## src/rtl/crc_serial_appender.sv

```systemverilog
// LSB-first packet serialiser that appends a complemented USB CRC5 or CRC16, MSB first.
// The CRC covers every bit after the PID. CRC mode and length are captured when the packet is accepted.
module crc_serial_appender #(
  parameter int MAX_BITS = 100,
  parameter int PID_BITS = 8,
  parameter int LEN_W    = 7
) (
  input  logic                clock,
  input  logic                reset_n,
  input  logic                pkt_valid,
  output logic                pkt_ready,
  input  logic [MAX_BITS-1:0] pkt_in,
  input  logic [LEN_W-1:0]    pkt_len,
  input  logic                crc_en,
  input  logic                crc16,
  input  logic                bs_ready,
  output logic                out_bit,
  output logic                out_valid,
  output logic                out_last,
  output logic                done,
  output logic                len_err
);

  typedef enum logic [1:0] {IDLE, SEND_PKT, SEND_CRC, DONE} state_t;

  state_t              r_state;
  state_t              w_next;
  logic [MAX_BITS-1:0] r_shift;
  logic [LEN_W-1:0]    r_len;
  logic [LEN_W-1:0]    r_bit_cnt;
  logic                r_crc_en;
  logic                r_crc16;
  logic                r_ready_en;
  logic                r_len_err;
  logic [15:0]         r_crc;
  logic [3:0]          r_k;

  logic                w_accept;
  logic                w_len_ok;
  logic                w_xfer;
  logic                w_pkt_last;
  logic                w_crc_last;
  logic [3:0]          w_crc_top;
  logic [3:0]          w_crc_idx;

  // One LFSR step. In CRC5 mode only bits [4:0] are meaningful.
  function automatic logic [15:0] crc_step(input logic [15:0] crc, input logic bit_in,
                                           input logic is16);
    logic fb;
    if (is16) begin
      fb = bit_in ^ crc[15];
      return {crc[14:0], 1'b0} ^ (fb ? 16'h8005 : 16'h0000);
    end else begin
      fb = bit_in ^ crc[4];
      return {11'd0, crc[3:0], 1'b0} ^ (fb ? 16'h0005 : 16'h0000);
    end
  endfunction

  assign pkt_ready  = r_ready_en && (r_state == IDLE);
  assign len_err    = r_len_err;
  assign w_accept   = pkt_valid && pkt_ready;
  assign w_len_ok   = (pkt_len != '0) && (pkt_len <= LEN_W'(MAX_BITS));
  assign w_xfer     = bs_ready && ((r_state == SEND_PKT) || (r_state == SEND_CRC));
  assign w_pkt_last = (r_bit_cnt == (r_len - LEN_W'(1)));
  assign w_crc_top  = r_crc16 ? 4'd15 : 4'd4;
  assign w_crc_last = (r_k == w_crc_top);
  assign w_crc_idx  = w_crc_top - r_k;

  always_comb begin
    w_next    = r_state;
    out_valid = 1'b0;
    out_bit   = 1'b0;
    out_last  = 1'b0;
    done      = 1'b0;
    unique case (r_state)
      IDLE: begin
        if (w_accept && w_len_ok) w_next = SEND_PKT;
      end
      SEND_PKT: begin
        out_valid = 1'b1;
        out_bit   = r_shift[0];
        out_last  = w_pkt_last && !r_crc_en;
        if (bs_ready && w_pkt_last) w_next = r_crc_en ? SEND_CRC : DONE;
      end
      SEND_CRC: begin
        out_valid = 1'b1;
        out_bit   = ~r_crc[w_crc_idx];
        out_last  = w_crc_last;
        if (bs_ready && w_crc_last) w_next = DONE;
      end
      DONE: begin
        done   = 1'b1;
        w_next = IDLE;
      end
      default: w_next = IDLE;
    endcase
  end

  always_ff @(posedge clock or negedge reset_n) begin
    if (!reset_n) begin
      r_state    <= IDLE;
      r_ready_en <= 1'b0;
      r_len_err  <= 1'b0;
      r_shift    <= '0;
      r_len      <= '0;
      r_bit_cnt  <= '0;
      r_crc_en   <= 1'b0;
      r_crc16    <= 1'b0;
      r_crc      <= 16'hFFFF;
      r_k        <= '0;
    end else begin
      r_state    <= w_next;
      r_ready_en <= 1'b1;
      r_len_err  <= w_accept && !w_len_ok;
      if (w_accept) begin
        r_shift   <= pkt_in;
        r_len     <= pkt_len;
        r_crc_en  <= crc_en;
        r_crc16   <= crc16;
        r_crc     <= 16'hFFFF;
        r_bit_cnt <= '0;
        r_k       <= '0;
      end else if (w_xfer) begin
        if (r_state == SEND_PKT) begin
          r_shift   <= r_shift >> 1;
          r_bit_cnt <= r_bit_cnt + LEN_W'(1);
          // PID bits go on the wire but are excluded from the CRC.
          if (r_bit_cnt >= LEN_W'(PID_BITS)) r_crc <= crc_step(r_crc, r_shift[0], r_crc16);
        end else begin
          r_k <= r_k + 4'd1;
        end
      end
    end
  end

endmodule

```

## config.mk

```make
export PLATFORM = ihp-sg13g2
export DESIGN_NAME = crc_serial_appender
export DESIGN_NICKNAME = d
export VERILOG_FILES = /design/src/rtl/crc_serial_appender.sv
export SDC_FILE = /design/constraint.sdc
export NUM_CORES = 1
export LEC_CHECK = 0
export BUFFER_PORTS_ARGS = -buffer_cell sg13g2_buf_2
export CORE_MARGIN = 30
export CORE_UTILIZATION = 57
export DETAILED_ROUTE_END_ITERATION = 7
export GPL_TIMING_DRIVEN = 0
export HOLD_SLACK_MARGIN = 0.08
export PLACE_DENSITY = 0.88
export SETUP_SLACK_MARGIN = 0.5
export SYNTH_ARGS = -nofsm -noshare
export SYNTH_HDL_FRONTEND = slang
export SYNTH_SLANG_ARGS = --single-unit
```

## constraint.sdc

```tcl
create_clock -name clock -period 1.4 [get_ports clock]
set_input_delay 0.35 -clock clock [delete_from_list [all_inputs] [get_ports clock]]
set_output_delay 0.35 -clock clock [all_outputs]
set_load 0.01 [all_outputs]
```

Word level (Yosys, flattened, before mapping)
Index checks and enable logic that the tools add are counted.
- register bits: 140
- latch bits: 0
- RAM bits: 0
- memory bits (read-only): 0
- output and inout port bits: 6
- memories: 0
- add/subtract/negate cells: 4
- multiply operators: 0
- div/mod/pow operators: 0
- order comparisons: 3
- equality and inequality tests: 9
- shift operators: 0
- mux-type cells: 28
- bitwise logic cells: 5
- reductions and logical operators: 22
- operators by type and width (operator ; count):
    100-bit 2-to-1 mux ; 3
    16-bit 2-to-1 mux ; 6
    7-bit 2-to-1 mux ; 3
    4-bit 2-to-1 mux ; 4
    16-bit XOR ; 1
    1-bit logical AND ; 9
    2-bit one-hot mux with 4 select lines ; 1
    7-bit by 1-bit adder with 7-bit output (second input constant) ; 1
    7-bit equality test ; 1
    7-bit by 4-bit greater-or-equal comparator with 1-bit output (second input constant) ; 1
    7-bit less-or-equal comparator (second input constant) ; 1
    7-bit nonzero test ; 1
    7-bit by 1-bit subtractor with 7-bit output (second input constant) ; 1
    2-bit 2-to-1 mux ; 3
    2-bit by 1-bit inequality test with 1-bit output (second input constant) ; 3
    3-bit AND reduction ; 2
    2-bit nonzero test ; 3
    4-bit by 5-bit less-than comparator with 1-bit output (second input constant) ; 1
    5-bit by 3-bit XOR with 5-bit output ; 1
    4-bit by 1-bit adder with 4-bit output (second input constant) ; 1
    1-bit binary-select mux with 4-bit select ; 1
    2-bit equality test (second input constant) ; 2
    4-bit equality test ; 1
    1-bit 2-to-1 mux ; 4
    other kinds (12) ; 16

Longest topological paths before layout
Gate-level depths: netlist of the first run.
- depth in word-level cells: 8
- mapped depth: 8
- depth with buffers taken out: 5

Worst setup path after synthesis of the first run
No wires, ideal clock.
- kind: register to output
- from: register r_len[1]
- to: output out_last
- data arrival time: 0.973 ns
- setup slack: 0.077 ns
- stages on the path, launching flop included: 7
- path through: dfrbpq_1 > buf_16 > nor4_2 > mux2_2 > a22oi_1 > nand2_1 > a21o_1
- longest elaborated chain between the ends: 4
- ends and longest elaborated chain (what ; line ; text):
    start, declared ; 29 ; logic [LEN_W-1:0] r_len;
    start signal, assigned ; 117 ; r_len <= pkt_len;
    7-bit by 1-bit subtractor with 7-bit output ; 64 ; assign w_pkt_last = (r_bit_cnt == (r_len - LEN_W'(1)));
    7-bit equality test ; 64 ;
    1-bit logical AND ; 82 ; out_last = w_pkt_last && !r_crc_en;
    1-bit one-hot mux with 2 select lines ; 75 ; unique case (r_state)
    end, declared ; 19 ; output logic out_last,
No other way between the ends.

Worst setup path in the final report of the first run
- from: register r_crc16
- to: output out_bit
- longest elaborated chain between the ends: 6
- ends and longest elaborated chain (what ; line ; text):
    start, declared ; 32 ; logic r_crc16;
    start signal, assigned ; 119 ; r_crc16 <= crc16;
    4-bit 2-to-1 mux ; 65 ; assign w_crc_top = r_crc16 ? 4'd15 : 4'd4;
    4-bit subtractor ; 67 ; assign w_crc_idx = w_crc_top - r_k;
    1-bit binary-select mux with 4-bit select ; 87 ; out_bit = ~r_crc[w_crc_idx];
    1-bit 2-to-1 mux (implied by the code) ; 87 ;
    1-bit inverter ; 87 ;
    1-bit one-hot mux with 2 select lines ; 75 ;
    end, declared ; 17 ; output logic out_bit,
No other way between the ends. The select of a mux whose other input is x is not followed.

==> results.md, run 1 <==
* CP Class: flop to output port
* Final wirelength at 36000 um
* I/O pin cnt at 119
* Clock latency on the worst-skew pair at 380 ps
* Vias after detailed routing at 6365
* Iter 0 DRT Violations at 551
* Die X at 213 um
* Crit path DAT at 1640 ps
* Clk slew on worst S/H paths at 30 ps
* Area after DPL at 15600 um2
* Power Dens Cells at 687 nW/um2
* CTS Root Cell: buf_8
* Die Area at 45200 um2
* WHS at 156 ps
* Leak at 479 nW
* Mapped Nets at 723
* Clk sinks at 140
* NumNets Final at 1005
* Post-synthesis sequential area ratio at 0.517
* Period minus WS final at 1990 ps
* Crit-path max cell delay at 180 ps
* Antenna-violating nets left at 0
* Fin Clk Skew at 13.4 ps
* Syn_area_per_cell at 21.8 um2
* Slew headroom at 0.906
* Metal4 wire length at 2680 um
* Initial Util at 0.577
* All-Layer GR Usage at 0.0921
* Critical path capture point type: output port
* Synth Instances at 610
* Worst vdd ir at 9710 uV
* Final instance area at 19500 um2
* Crit-path most repeated cell: buf_16
* Register Area at 6870 um2
* Top cell type's share of synthesized area at 0.517
* Num tapcells at 0
* Area grow syn2layout at 47.1%
* Netlist cell types at 36
* Commonest non-fill, non-tap cell in the layout: mux2_1
* Max-fanout violation count at 1
* Post-synthesis register bit count at 140
* Post-synth top area cell: dfrbpq_1
* RSZ-0062 raised after global routing: yes
* Crit path max-delay cell type: dfrbpq_2
* FP Rows at 40
* YS warnings at 1
* CP Data Required Time at 1050 ps
* Hpwl dp at 20900 um
* Fin. Hold Viols at 0
* Largest net degree at the start of global routing at 17
* Ranking of synthesized cells by area: dfrbpq_1, mux2_1, a21oi_1, buf_2, nor2b_1
* TritonRoute pass-1 iters at 5
* Fmax at 504 MHz
* Drt wl/cell at 39.9 um
* Least-Margin Pin Slew at 235 ps
* Metal3 wire len at 13600 um
* Failing checks: fanout limit, setup timing
* CTS tree: built
* Tcrit/Tclk final at 1.42
* Via/cell ratio at 7.06
* Total CTS buffers at 49
* Core ar. at 23000 um2
* Final setup vio count at 114
* CTS H-Tree Depth at 5
* Count of pins over their slew limit at 0
* Utilization after layout at 0.848
* Initial antenna violation count at 0
* Worst hold-check path type: input port to flop
* Total global routing overflow at 0
* Multi-input logic area at 6010 um2
* Remaining DRCs at 0
* Max-cap violations at 0
* Die H at 213 um
* Fill cells at 612
* ANT cells at 0
* Metal2 WL at 19600 um
* Setup ws final at -585 ps
* Max FO, Critical Path at 6
* Layout cell share with drive strength beyond 1 at 0.373
* Crit-path cells: buf_8 -> buf_16 -> buf_16 -> buf_16 -> buf_1 -> nor2b_1 -> o21ai_1 -> nand4_1 -> a21oi_1 -> a21o_1 -> buf_2
* First-pass GRT wire length at 46700 um
* Number of global-route vias before repair at 6125
* Mapped Area at 13300 um2
* Crit start category: flop
* Most frequent cells in the layout: mux2_1, buf_2, dfrbpq_1
* CTS max path bufs at 3
* Placer Congestion at 0.567
* Port-buffer cells at 118
* Status: finished with violations
-- cells by family (layout without fill, tap and decap cells) --
kind of cell	after synthesis	count (layout)	synth area share
other	1	1	0.000547
xor gates and xnor gates	19	19	0.0208
and+or+nand+nor	122	122	0.0868
muxes	209	209	0.286
buffers and inverters	59	351	0.0431
AOI/OAI and AO/OA	60	60	0.0458
DFF	140	140	0.517
-- area by class of cell --
cell class	count	share of cell area
multi-input combinational	410	0.308
timing repair buffer	231	0.176
inverter	13	0.00456
clock buffer	49	0.0771
tie	1	0.000372
clock inverter	12	0.00335
sequential	140	0.352
buffer	46	0.0790
-- synthesized netlist by cell type, drive strengths merged --
cell type / count
a21o: 3
a21oi: 28
a221oi: 6
a22oi: 11
and2: 7
and3: 4
and4: 3
buf: 46
dfrbpq: 140
inv: 13
mux2: 209
nand2: 16
nand2b: 5
nand3: 6
nand3b: 7
nand4: 6
nor2: 25
nor2b: 21
nor3: 11
nor4: 8
o21ai: 12
or2: 1
or4: 2
tiehi: 1
xnor2: 7
xor2: 12
-- flip-flops by register name, summed over array words and instances, names as in the netlist --
name and flops:
len_err 1, r_crc16 1, r_crc_en 1, r_ready_en 1
r_len 7, r_k 4, r_state 2, r_bit_cnt 7
r_shift 100, r_crc 16
-- critical path, delay by kind of cell, from the launching register on --
| kind | cells | cell delay (ps) |
|---|---|---|
| compound gates | 3 | 380 |
| buf+inv | 6 | 450 |
| flops | 1 | 180 |
| simple gates | 2 | 240 |
-- per-stage QoR --
| stage | power [W] | setup WS (ps) | instances | TNS [ps] |
|---|---|---|---|---|
| detailed placement | 0.00792 | -650 | 787 | -49550 |
| floorplan | 0.00745 | 105 | 610 | 0 |
| global route | 0.0137 | -684 | 902 | -17280 |
| global placement | 0.00779 | -862 | 728 | -112890 |
| finish | 0.0134 | -585 | 902 | -13080 |
| CTS | 0.0131 | -477 | 859 | -901 |
-- power breakdown --
group	internal, W	total, W	switching [W]
registers	0.00602	0.00626	0.000234
clock network	0.00341	0.00496	0.00155
logic	0.00129	0.00219	0.000904
-- what timing repair did --
| action | 4_1_cts | 5_1_grt |
|---|---|---|
| pin swaps | 25 | 22 |
| resized for setup | 145 | 83 |
| hold buffers | 0 | 0 |
| endpoints found under the setup margin | 239 | 245 |
| setup buffers | 11 | 43 |
-- worst paths after layout --
kind,startpoint,endpoint,slack (ps),depth (start not counted)
max,r_crc16$_DFFE_PN0P_,out_bit,-590,11
min,pkt_in[99],r_shift[99]$_DFFE_PN0P_,160,3
max reg2reg,r_state[1]$_DFFE_PN0P_,r_shift[40]$_DFFE_PN0P_,-150,14
min reg2reg,r_shift[99]$_DFFE_PN0P_,r_shift[99]$_DFFE_PN0P_,300,2
max in group asynchronous,reset_n,r_bit_cnt[3]$_DFFE_PN0P_,480,5
min in group asynchronous,reset_n,r_ready_en$_DFF_PN0_,290,2
-- per-layer routing --
metal,GRT usage,up-vias,part of all wire
Metal5,0,-,0.0020
Metal4,0.00486,9,0.074
Metal3,0.135,379,0.38
Metal2,0.240,3097,0.55
Metal1,-,2880,-
No activity file was read; power rests on OpenSTA's default activity.
==> run 2, diff against run 1 <==
- CTS_CLUSTER_SIZE: not set -> 7
- PLACE_DENSITY: 0.88 -> 0.85
==> run 2 against run 1 <==
The flow still finishes with violations (fanout limit, setup timing). Combinational power rose by 5%. Power rose by 1.0%. Final area rose by 0.99%. Final cell count rose by 0.33%. Count of clock-buffer cells in the layout did not move. Core utilization rose by 0.84 points. Sequential share of layout area fell by 0.35 points. Register-to-register slack improved by 110 ps. Critical path depth fell by 3. Hold slack improved by 11 ps. Die area did not move. Critical path type unchanged. Critical endpoint unchanged. Largest power group unchanged. Highest routed layer unchanged.
==> results.md, run 2 (synthesized netlist as in run 1, its figures left out) <==
* Status: finished with violations (unchanged)
* Failing checks: fanout limit, setup timing (unchanged)
* Max-fanout violation count at 1 (unchanged)
* First-pass GRT wire length at 46900 um (was 46700 um)
* Slew headroom at 0.873 (was 0.906)
* Area after DPL at 15600 um2 (about the same)
* Layout cell share with drive strength beyond 1 at 0.368 (was 0.373)
* Initial Util at 0.577 (unchanged)
* Initial antenna violation count at 0 (unchanged)
* Hpwl dp at 21100 um (was 20900 um)
* I/O pin cnt at 119 (unchanged)
* Number of global-route vias before repair at 6014 (was 6125)
* Area grow syn2layout at 48.5% (was 47.1%)
* FP Rows at 40 (unchanged)
* Max FFs per register at 100 (unchanged)
* Final instance area at 19700 um2 (was 19500 um2)
* Fmax at 515 MHz (was 504 MHz)
* Top Registers: r_shift x100, r_crc x16 (unchanged)
* Metal4 wire length at 2650 um (was 2680 um)
* Crit start category: flop (unchanged)
* Port-buffer cells at 118 (unchanged)
* Placed instance count at 788 (was 787)
* Total global routing overflow at 0 (unchanged)
* RSZ-0062 raised after global routing: yes (unchanged)
* Antenna-violating nets left at 0 (unchanged)
* Reg with most FFs: r_shift (unchanged)
* Drt wl/cell at 40.5 um (was 39.9 um)
* Die X at 213 um (unchanged)
* CTS H-Tree Depth at 5 (unchanged)
* Count of pins over their slew limit at 0 (unchanged)
* Fin. Hold Viols at 0 (unchanged)
* CP Class: flop to output port (unchanged)
* Final setup TNS at -1810 ps (was -13080 ps)
* Cell-internal power at 0.0108 W (was 0.0107 W)
* Total CTS buffers at 49 (unchanged)
* ANT cells at 0 (unchanged)
* Worst hold-check path type: input port to flop (unchanged)
* Most frequent cells in the layout: mux2_1, dfrbpq_1, buf_2 (was mux2_1, buf_2, dfrbpq_1)
* Die Area at 45200 um2 (unchanged)
* Commonest non-fill, non-tap cell in the layout: mux2_1 (unchanged)
* Via/cell ratio at 7.08 (was 7.06)
* Period minus WS final at 1940 ps (was 1990 ps)
* Final wirelength at 36700 um (was 36000 um)
* Remaining DRCs at 0 (unchanged)
* Leak at 476 nW (was 479 nW)
* Iter 0 DRT Violations at 546 (was 551)
* Combinational share of power at 0.169 (was 0.163)
* CP Data Required Time at 1050 ps (about the same)
* Seq pwr share at 0.462 (was 0.467)
* CTS tree: built (unchanged)
* Vias after detailed routing at 6408 (was 6365)
* Clock latency on the worst-skew pair at 370 ps (was 380 ps)
* Final setup vio count at 47 (was 114)
* Core ar. at 23000 um2 (unchanged)
* Clk sinks at 140 (unchanged)
* Die H at 213 um (unchanged)
* Critical path capture point type: output port (unchanged)
* Fill cells at 575 (was 612)
* Num tapcells at 0 (unchanged)
* Metal2 WL at 20200 um (was 19600 um)
* TritonRoute pass-1 iters at 5 (unchanged)
* Clk pwr share at 0.369 (was 0.370)
* CTS Root Cell: buf_8 (unchanged)
* Worst vdd ir at 6120 uV (was 9710 uV)
* All-Layer GR Usage at 0.0925 (was 0.0921)
* Max-cap violations at 0 (unchanged)
* Finished Layout Cells at 905 (was 902)
* Fin Clk Skew at 9.22 ps (was 13.4 ps)
* Switching power share of the total at 0.204 (was 0.200)
* Crit path DAT at 1590 ps (was 1640 ps)
* Placer Congestion at 0.554 (was 0.567)
* Tcrit/Tclk final at 1.39 (was 1.42)
* Max FO, Critical Path at 8 (was 6)
* Least-Margin Pin Slew at 317 ps (was 235 ps)
* Metal3 wire len at 13900 um (was 13600 um)
* Largest net degree at the start of global routing at 17 (unchanged)
* Clk slew on worst S/H paths at 30 ps (about the same)
* Power Dens Cells at 688 nW/um2 (was 687 nW/um2)
* Sw Pwr at 0.00276 W (was 0.00269 W)
* Setup ws final at -541 ps (was -585 ps)
* CTS max path bufs at 3 (unchanged)
* NumNets Final at 1008 (was 1005)
-- run 2: cell count changes in the layout (fill, tap and decap cells not counted), moves of 2 or more --
cell / before / now
buf_2: 142 / 134
buf_1: 39 / 56
buf_16: 71 / 81
nor2b_1: 20 / 18
buf_8: 67 / 53
a21oi_1: 10 / 8
buf_4: 7 / 5
nor2b_2: 1 / 3
a21oi_2: 18 / 20
nor2_1: 20 / 12
nor2_2: 5 / 13
-- run 2: metal layers --
metal	GRT usage	vias up	share of wire
Metal1	-	2885	-
Metal2	0.256	3157	0.55
Metal3	0.126	362	0.38
Metal4	0.00194	4	0.072
Metal5	0	-	0.00033
-- run 2: power by group through the flow --
stage / combinational [W] / sequential, W / clock (W)
after global placement: 0.00153 / 0.00626 / 0
final: 0.00229 / 0.00626 / 0.00499
after CTS: 0.00196 / 0.00623 / 0.00491
after detailed placement: 0.00165 / 0.00626 / 0
after floorplan: 0.00125 / 0.00620 / 0
after global routing: 0.00239 / 0.00629 / 0.00518
-- run 2: path summary, 6_finish.rpt --
| path | start | end | slack [ps] | cells past startpoint |
|---|---|---|---|---|
| setup / recovery | r_k[1]$_DFFE_PN0P_ | out_bit | -540 | 8 |
| hold / removal | pkt_in[85] | r_shift[85]$_DFFE_PN0P_ | 170 | 2 |
| setup reg to reg | r_state[1]$_DFFE_PN0P_ | r_shift[43]$_DFFE_PN0P_ | -40 | 12 |
| max in group asynchronous | reset_n | r_crc[2]$_DFFE_PN1P_ | 500 | 4 |
| hold reg to reg | r_shift[99]$_DFFE_PN0P_ | r_shift[99]$_DFFE_PN0P_ | 310 | 2 |
| min in group asynchronous | reset_n | r_shift[95]$_DFFE_PN0P_ | 410 | 2 |
-- run 2: final cells by class --
type                            count  area, um2  area share
Clock buffer                       49       1500      0.0763
Inverter                           13       85.3     0.00433
Timing Repair Buffer              234       3540       0.180
Clock inverter                     12       65.3     0.00331
Buffer                             46       1570      0.0798
Multi-Input combinational cell    410       6060       0.308
Sequential cell                   140       6870       0.348
Tie cell                            1       7.26    0.000368
-- run 2: timing repair --
item                                    CTS  global route
hold buffers                              0             0
endpoints found under the setup margin  177           177
endpoints found under the hold margin     0             0
setup buffers                            11            45
pin swaps                                32            29
resized for setup                       153            68
-- run 2: worst max-delay path: stages (launching register included) --
cell and delay [ps]:
dfrbpq_1 200, buf_1 140, buf_4 160, nor2b_1 70
o21ai_1 60, nand4_1 200, a221oi_1 190, a21o_1 120
buf_2 90
-- run 2: per-stage QoR --
step	util	hold WS (ps)	power, W	setup WS (ps)
CTS	0.807	139	0.0131	-433
floorplan	-	273	0.00745	105
finish	0.857	168	0.0135	-541
global route	0.857	129	0.0139	-620
global placement	0.658	296	0.00779	-867
detailed placement	0.677	295	0.00791	-629
==> run 3, diff against run 2 <==
- clock period: 1.4 -> 2.06 ns (I/O delays scaled with it)
==> run 3 against run 2 <==
The run still ends with fanout limit, setup timing unresolved. Register-to-register slack better by 50 ps. Clock skew rose by 6.9 ps. Critical path depth increased by 3. Non-clock buffer count shrank 28. Critical path type unchanged. Critical endpoint unchanged. Largest cell class unchanged. Largest power group unchanged. Highest routed layer unchanged.
==> results.md, run 3 (synthesized netlist as in run 1, its figures left out) <==
* Status: finished with violations (unchanged)
* Failing checks: fanout limit, setup timing (unchanged)
* Worst Hold Depth at 2 (unchanged)
* Slew headroom at 0.891 (was 0.873)
* Crit start category: flop (unchanged)
* Fill cells at 916 (was 575)
* CTS max path bufs at 3 (unchanged)
* Iter 0 DRT Violations at 259 (was 546)
* I/O pin cnt at 119 (unchanged)
* Final wirelength at 28600 um (was 36700 um)
* Final instance area at 16900 um2 (was 19700 um2)
* Final setup TNS at -14.4 ps (was -1810 ps)
* Total CTS buffers at 49 (unchanged)
* Antenna-violating nets left at 0 (unchanged)
* Crit path DAT at 1560 ps (was 1590 ps)
* Setup ws final at -14.4 ps (was -541 ps)
* Die X at 213 um (unchanged)
* Finished Layout Cells at 877 (was 905)
* Max-fanout violation count at 1 (unchanged)
* Num tapcells at 0 (unchanged)
* Worst hold-check path type: flop to flop (was input port to flop)
* RSZ-0062 raised after global routing: yes (unchanged)
* Remaining DRCs at 0 (unchanged)
* Initial antenna violation count at 0 (unchanged)
* TritonRoute pass-1 iters at 4 (was 5)
* Reg with most FFs: r_shift (unchanged)
* Period minus WS final at 2070 ps
* Hpwl dp at 20800 um (was 21100 um)
* Commonest non-fill, non-tap cell in the layout: mux2_1 (unchanged)
* Min-delay src: r_shift[99]$_DFFE_PN0P_ (was pkt_in[85])
* Clk sinks at 140 (unchanged)
* Vias after detailed routing at 5715 (was 6408)
* Largest net degree at the start of global routing at 17 (unchanged)
* Fin. Hold Viols at 0 (unchanged)
* Placed instance count at 788 (unchanged)
* Layout cell share with drive strength beyond 1 at 0.286 (was 0.368)
* Area grow syn2layout at 27.1% (was 48.5%)
* FP Rows at 40 (unchanged)
* Leak at 537 nW (was 476 nW)
* Total Power at 0.00861 W (was 0.0135 W)
* CTS H-Tree Depth at 5 (unchanged)
* CP Data Required Time at 1540 ps (was 1050 ps)
* CP Class: flop to output port (unchanged)
* Reg-to-Reg Start: r_len[1]$_DFFE_PN0P_ (was r_state[1]$_DFFE_PN0P_)
* Worst vdd ir at 5300 uV (was 6120 uV)
* Least-Margin Pin Slew at 272 ps (was 317 ps)
* Drt wl/cell at 32.7 um (was 40.5 um)
* Initial Util at 0.577 (unchanged)
* Die Area at 45200 um2 (unchanged)
* Via/cell ratio at 6.52 (was 7.08)
* Clk slew on worst S/H paths at 30 ps (about the same)
* Max-cap violations at 0 (unchanged)
* Die H at 213 um (unchanged)
* Clock latency on the worst-skew pair at 380 ps (was 370 ps)
* Fin Clk Skew at 16.1 ps (was 9.22 ps)
* Worst Setup SP: r_k[2]$_DFFE_PN0P_ (was r_k[1]$_DFFE_PN0P_)
* Count of pins over their slew limit at 0 (unchanged)
* ANT cells at 0 (unchanged)
* NumNets Final at 980 (was 1008)
* WHS at 296 ps (was 168 ps)
* Max FO, Critical Path at 8 (unchanged)
* Multi-input logic area at 5870 um2 (was 6060 um2)
* Register Area at 6860 um2 (was 6870 um2)
* Final setup vio count at 1 (was 47)
* Power Dens Cells at 510 nW/um2 (was 688 nW/um2)
* R2R depth at 18 (was 12)
* Area after DPL at 14800 um2 (was 15600 um2)
* First-pass GRT wire length at 42900 um (was 46900 um)
* Tcrit/Tclk final at 1.01
* Core ar. at 23000 um2 (unchanged)
* Max FFs per register at 100 (unchanged)
* Top Registers: r_shift x100, r_crc x16 (unchanged)
* CTS tree: built (unchanged)
* Number of global-route vias before repair at 5977 (was 6014)
* All-Layer GR Usage at 0.0835 (was 0.0925)
* Most frequent cells in the layout: mux2_1, buf_2, dfrbpq_1 (was mux2_1, dfrbpq_1, buf_2)
* Critical path capture point type: output port (unchanged)
* CTS Root Cell: buf_8 (unchanged)
* Post-CTS Hold Fix Bufs at 0 (unchanged)
* Placer Congestion at 0.548 (was 0.554)
* Port-buffer cells at 118 (unchanged)
* Total global routing overflow at 0 (unchanged)
* Fmax at 482 MHz
-- run 3: layer usage --
metal / GRT usage / vias to the layer above / wire [um]
Metal1: - / 2826 / -
Metal2: 0.217 / 2682 / 15500
Metal3: 0.125 / 205 / 11900
Metal4: 0.00214 / 2 / 1210
Metal5: 0 / - / 3
-- run 3: power by group --
| part | switching (W) | internal, W |
|---|---|---|
| combinational | 0.000471 | 0.000583 |
| clock | 0.00101 | 0.00232 |
| sequential | 0.000136 | 0.00409 |
-- run 3: timing repair --
item / CTS / global route
resized for setup: 42 / 18
pin swaps: 7 / 14
setup buffers: 21 / 7
hold endpoints to repair: 0 / 0
endpoints found under the setup margin: 82 / 32
-- run 3: final timing paths --
kind / endpoint / slack [ps]
min in group asynchronous: r_shift[5]$_DFFE_PN0P_ / 650
setup / recovery: out_bit / -10
max in group asynchronous: r_shift[32]$_DFFE_PN0P_ / 690
setup reg to reg: r_state[1]$_DFFE_PN0P_ / 10
hold reg to reg: r_shift[99]$_DFFE_PN0P_ / 300
hold / removal: r_shift[99]$_DFFE_PN0P_ / 300
-- run 3: metrics by stage --
step | utilization | setup slack [ps]
2_1_floorplan | - | 572
6_report | 0.733 | -14.4
4_1_cts | 0.726 | 64.9
3_5_place_dp | 0.642 | 57.7
3_3_place_gp | 0.623 | -363
5_1_grt | 0.733 | -108
-- run 3: critical path, cell delays in order, from the launching register on --
cell and delay, ps:
dfrbpq_1 170, buf_2 80, buf_8 70, buf_8 70, buf_16 70, inv_1 30
a22oi_1 130, buf_1 110, nand4_1 160, nand3b_1 80, a21o_1 120, buf_2 90
-- run 3: final cells by class --
cell class,count,area share
Sequential cell,140,0.407
Clock buffer,49,0.0892
Clock inverter,12,0.00387
Tie cell,1,0.000430
Multi-Input combinational cell,410,0.348
Buffer,46,0.0329
Inverter,13,0.00420
Timing Repair Buffer,206,0.114
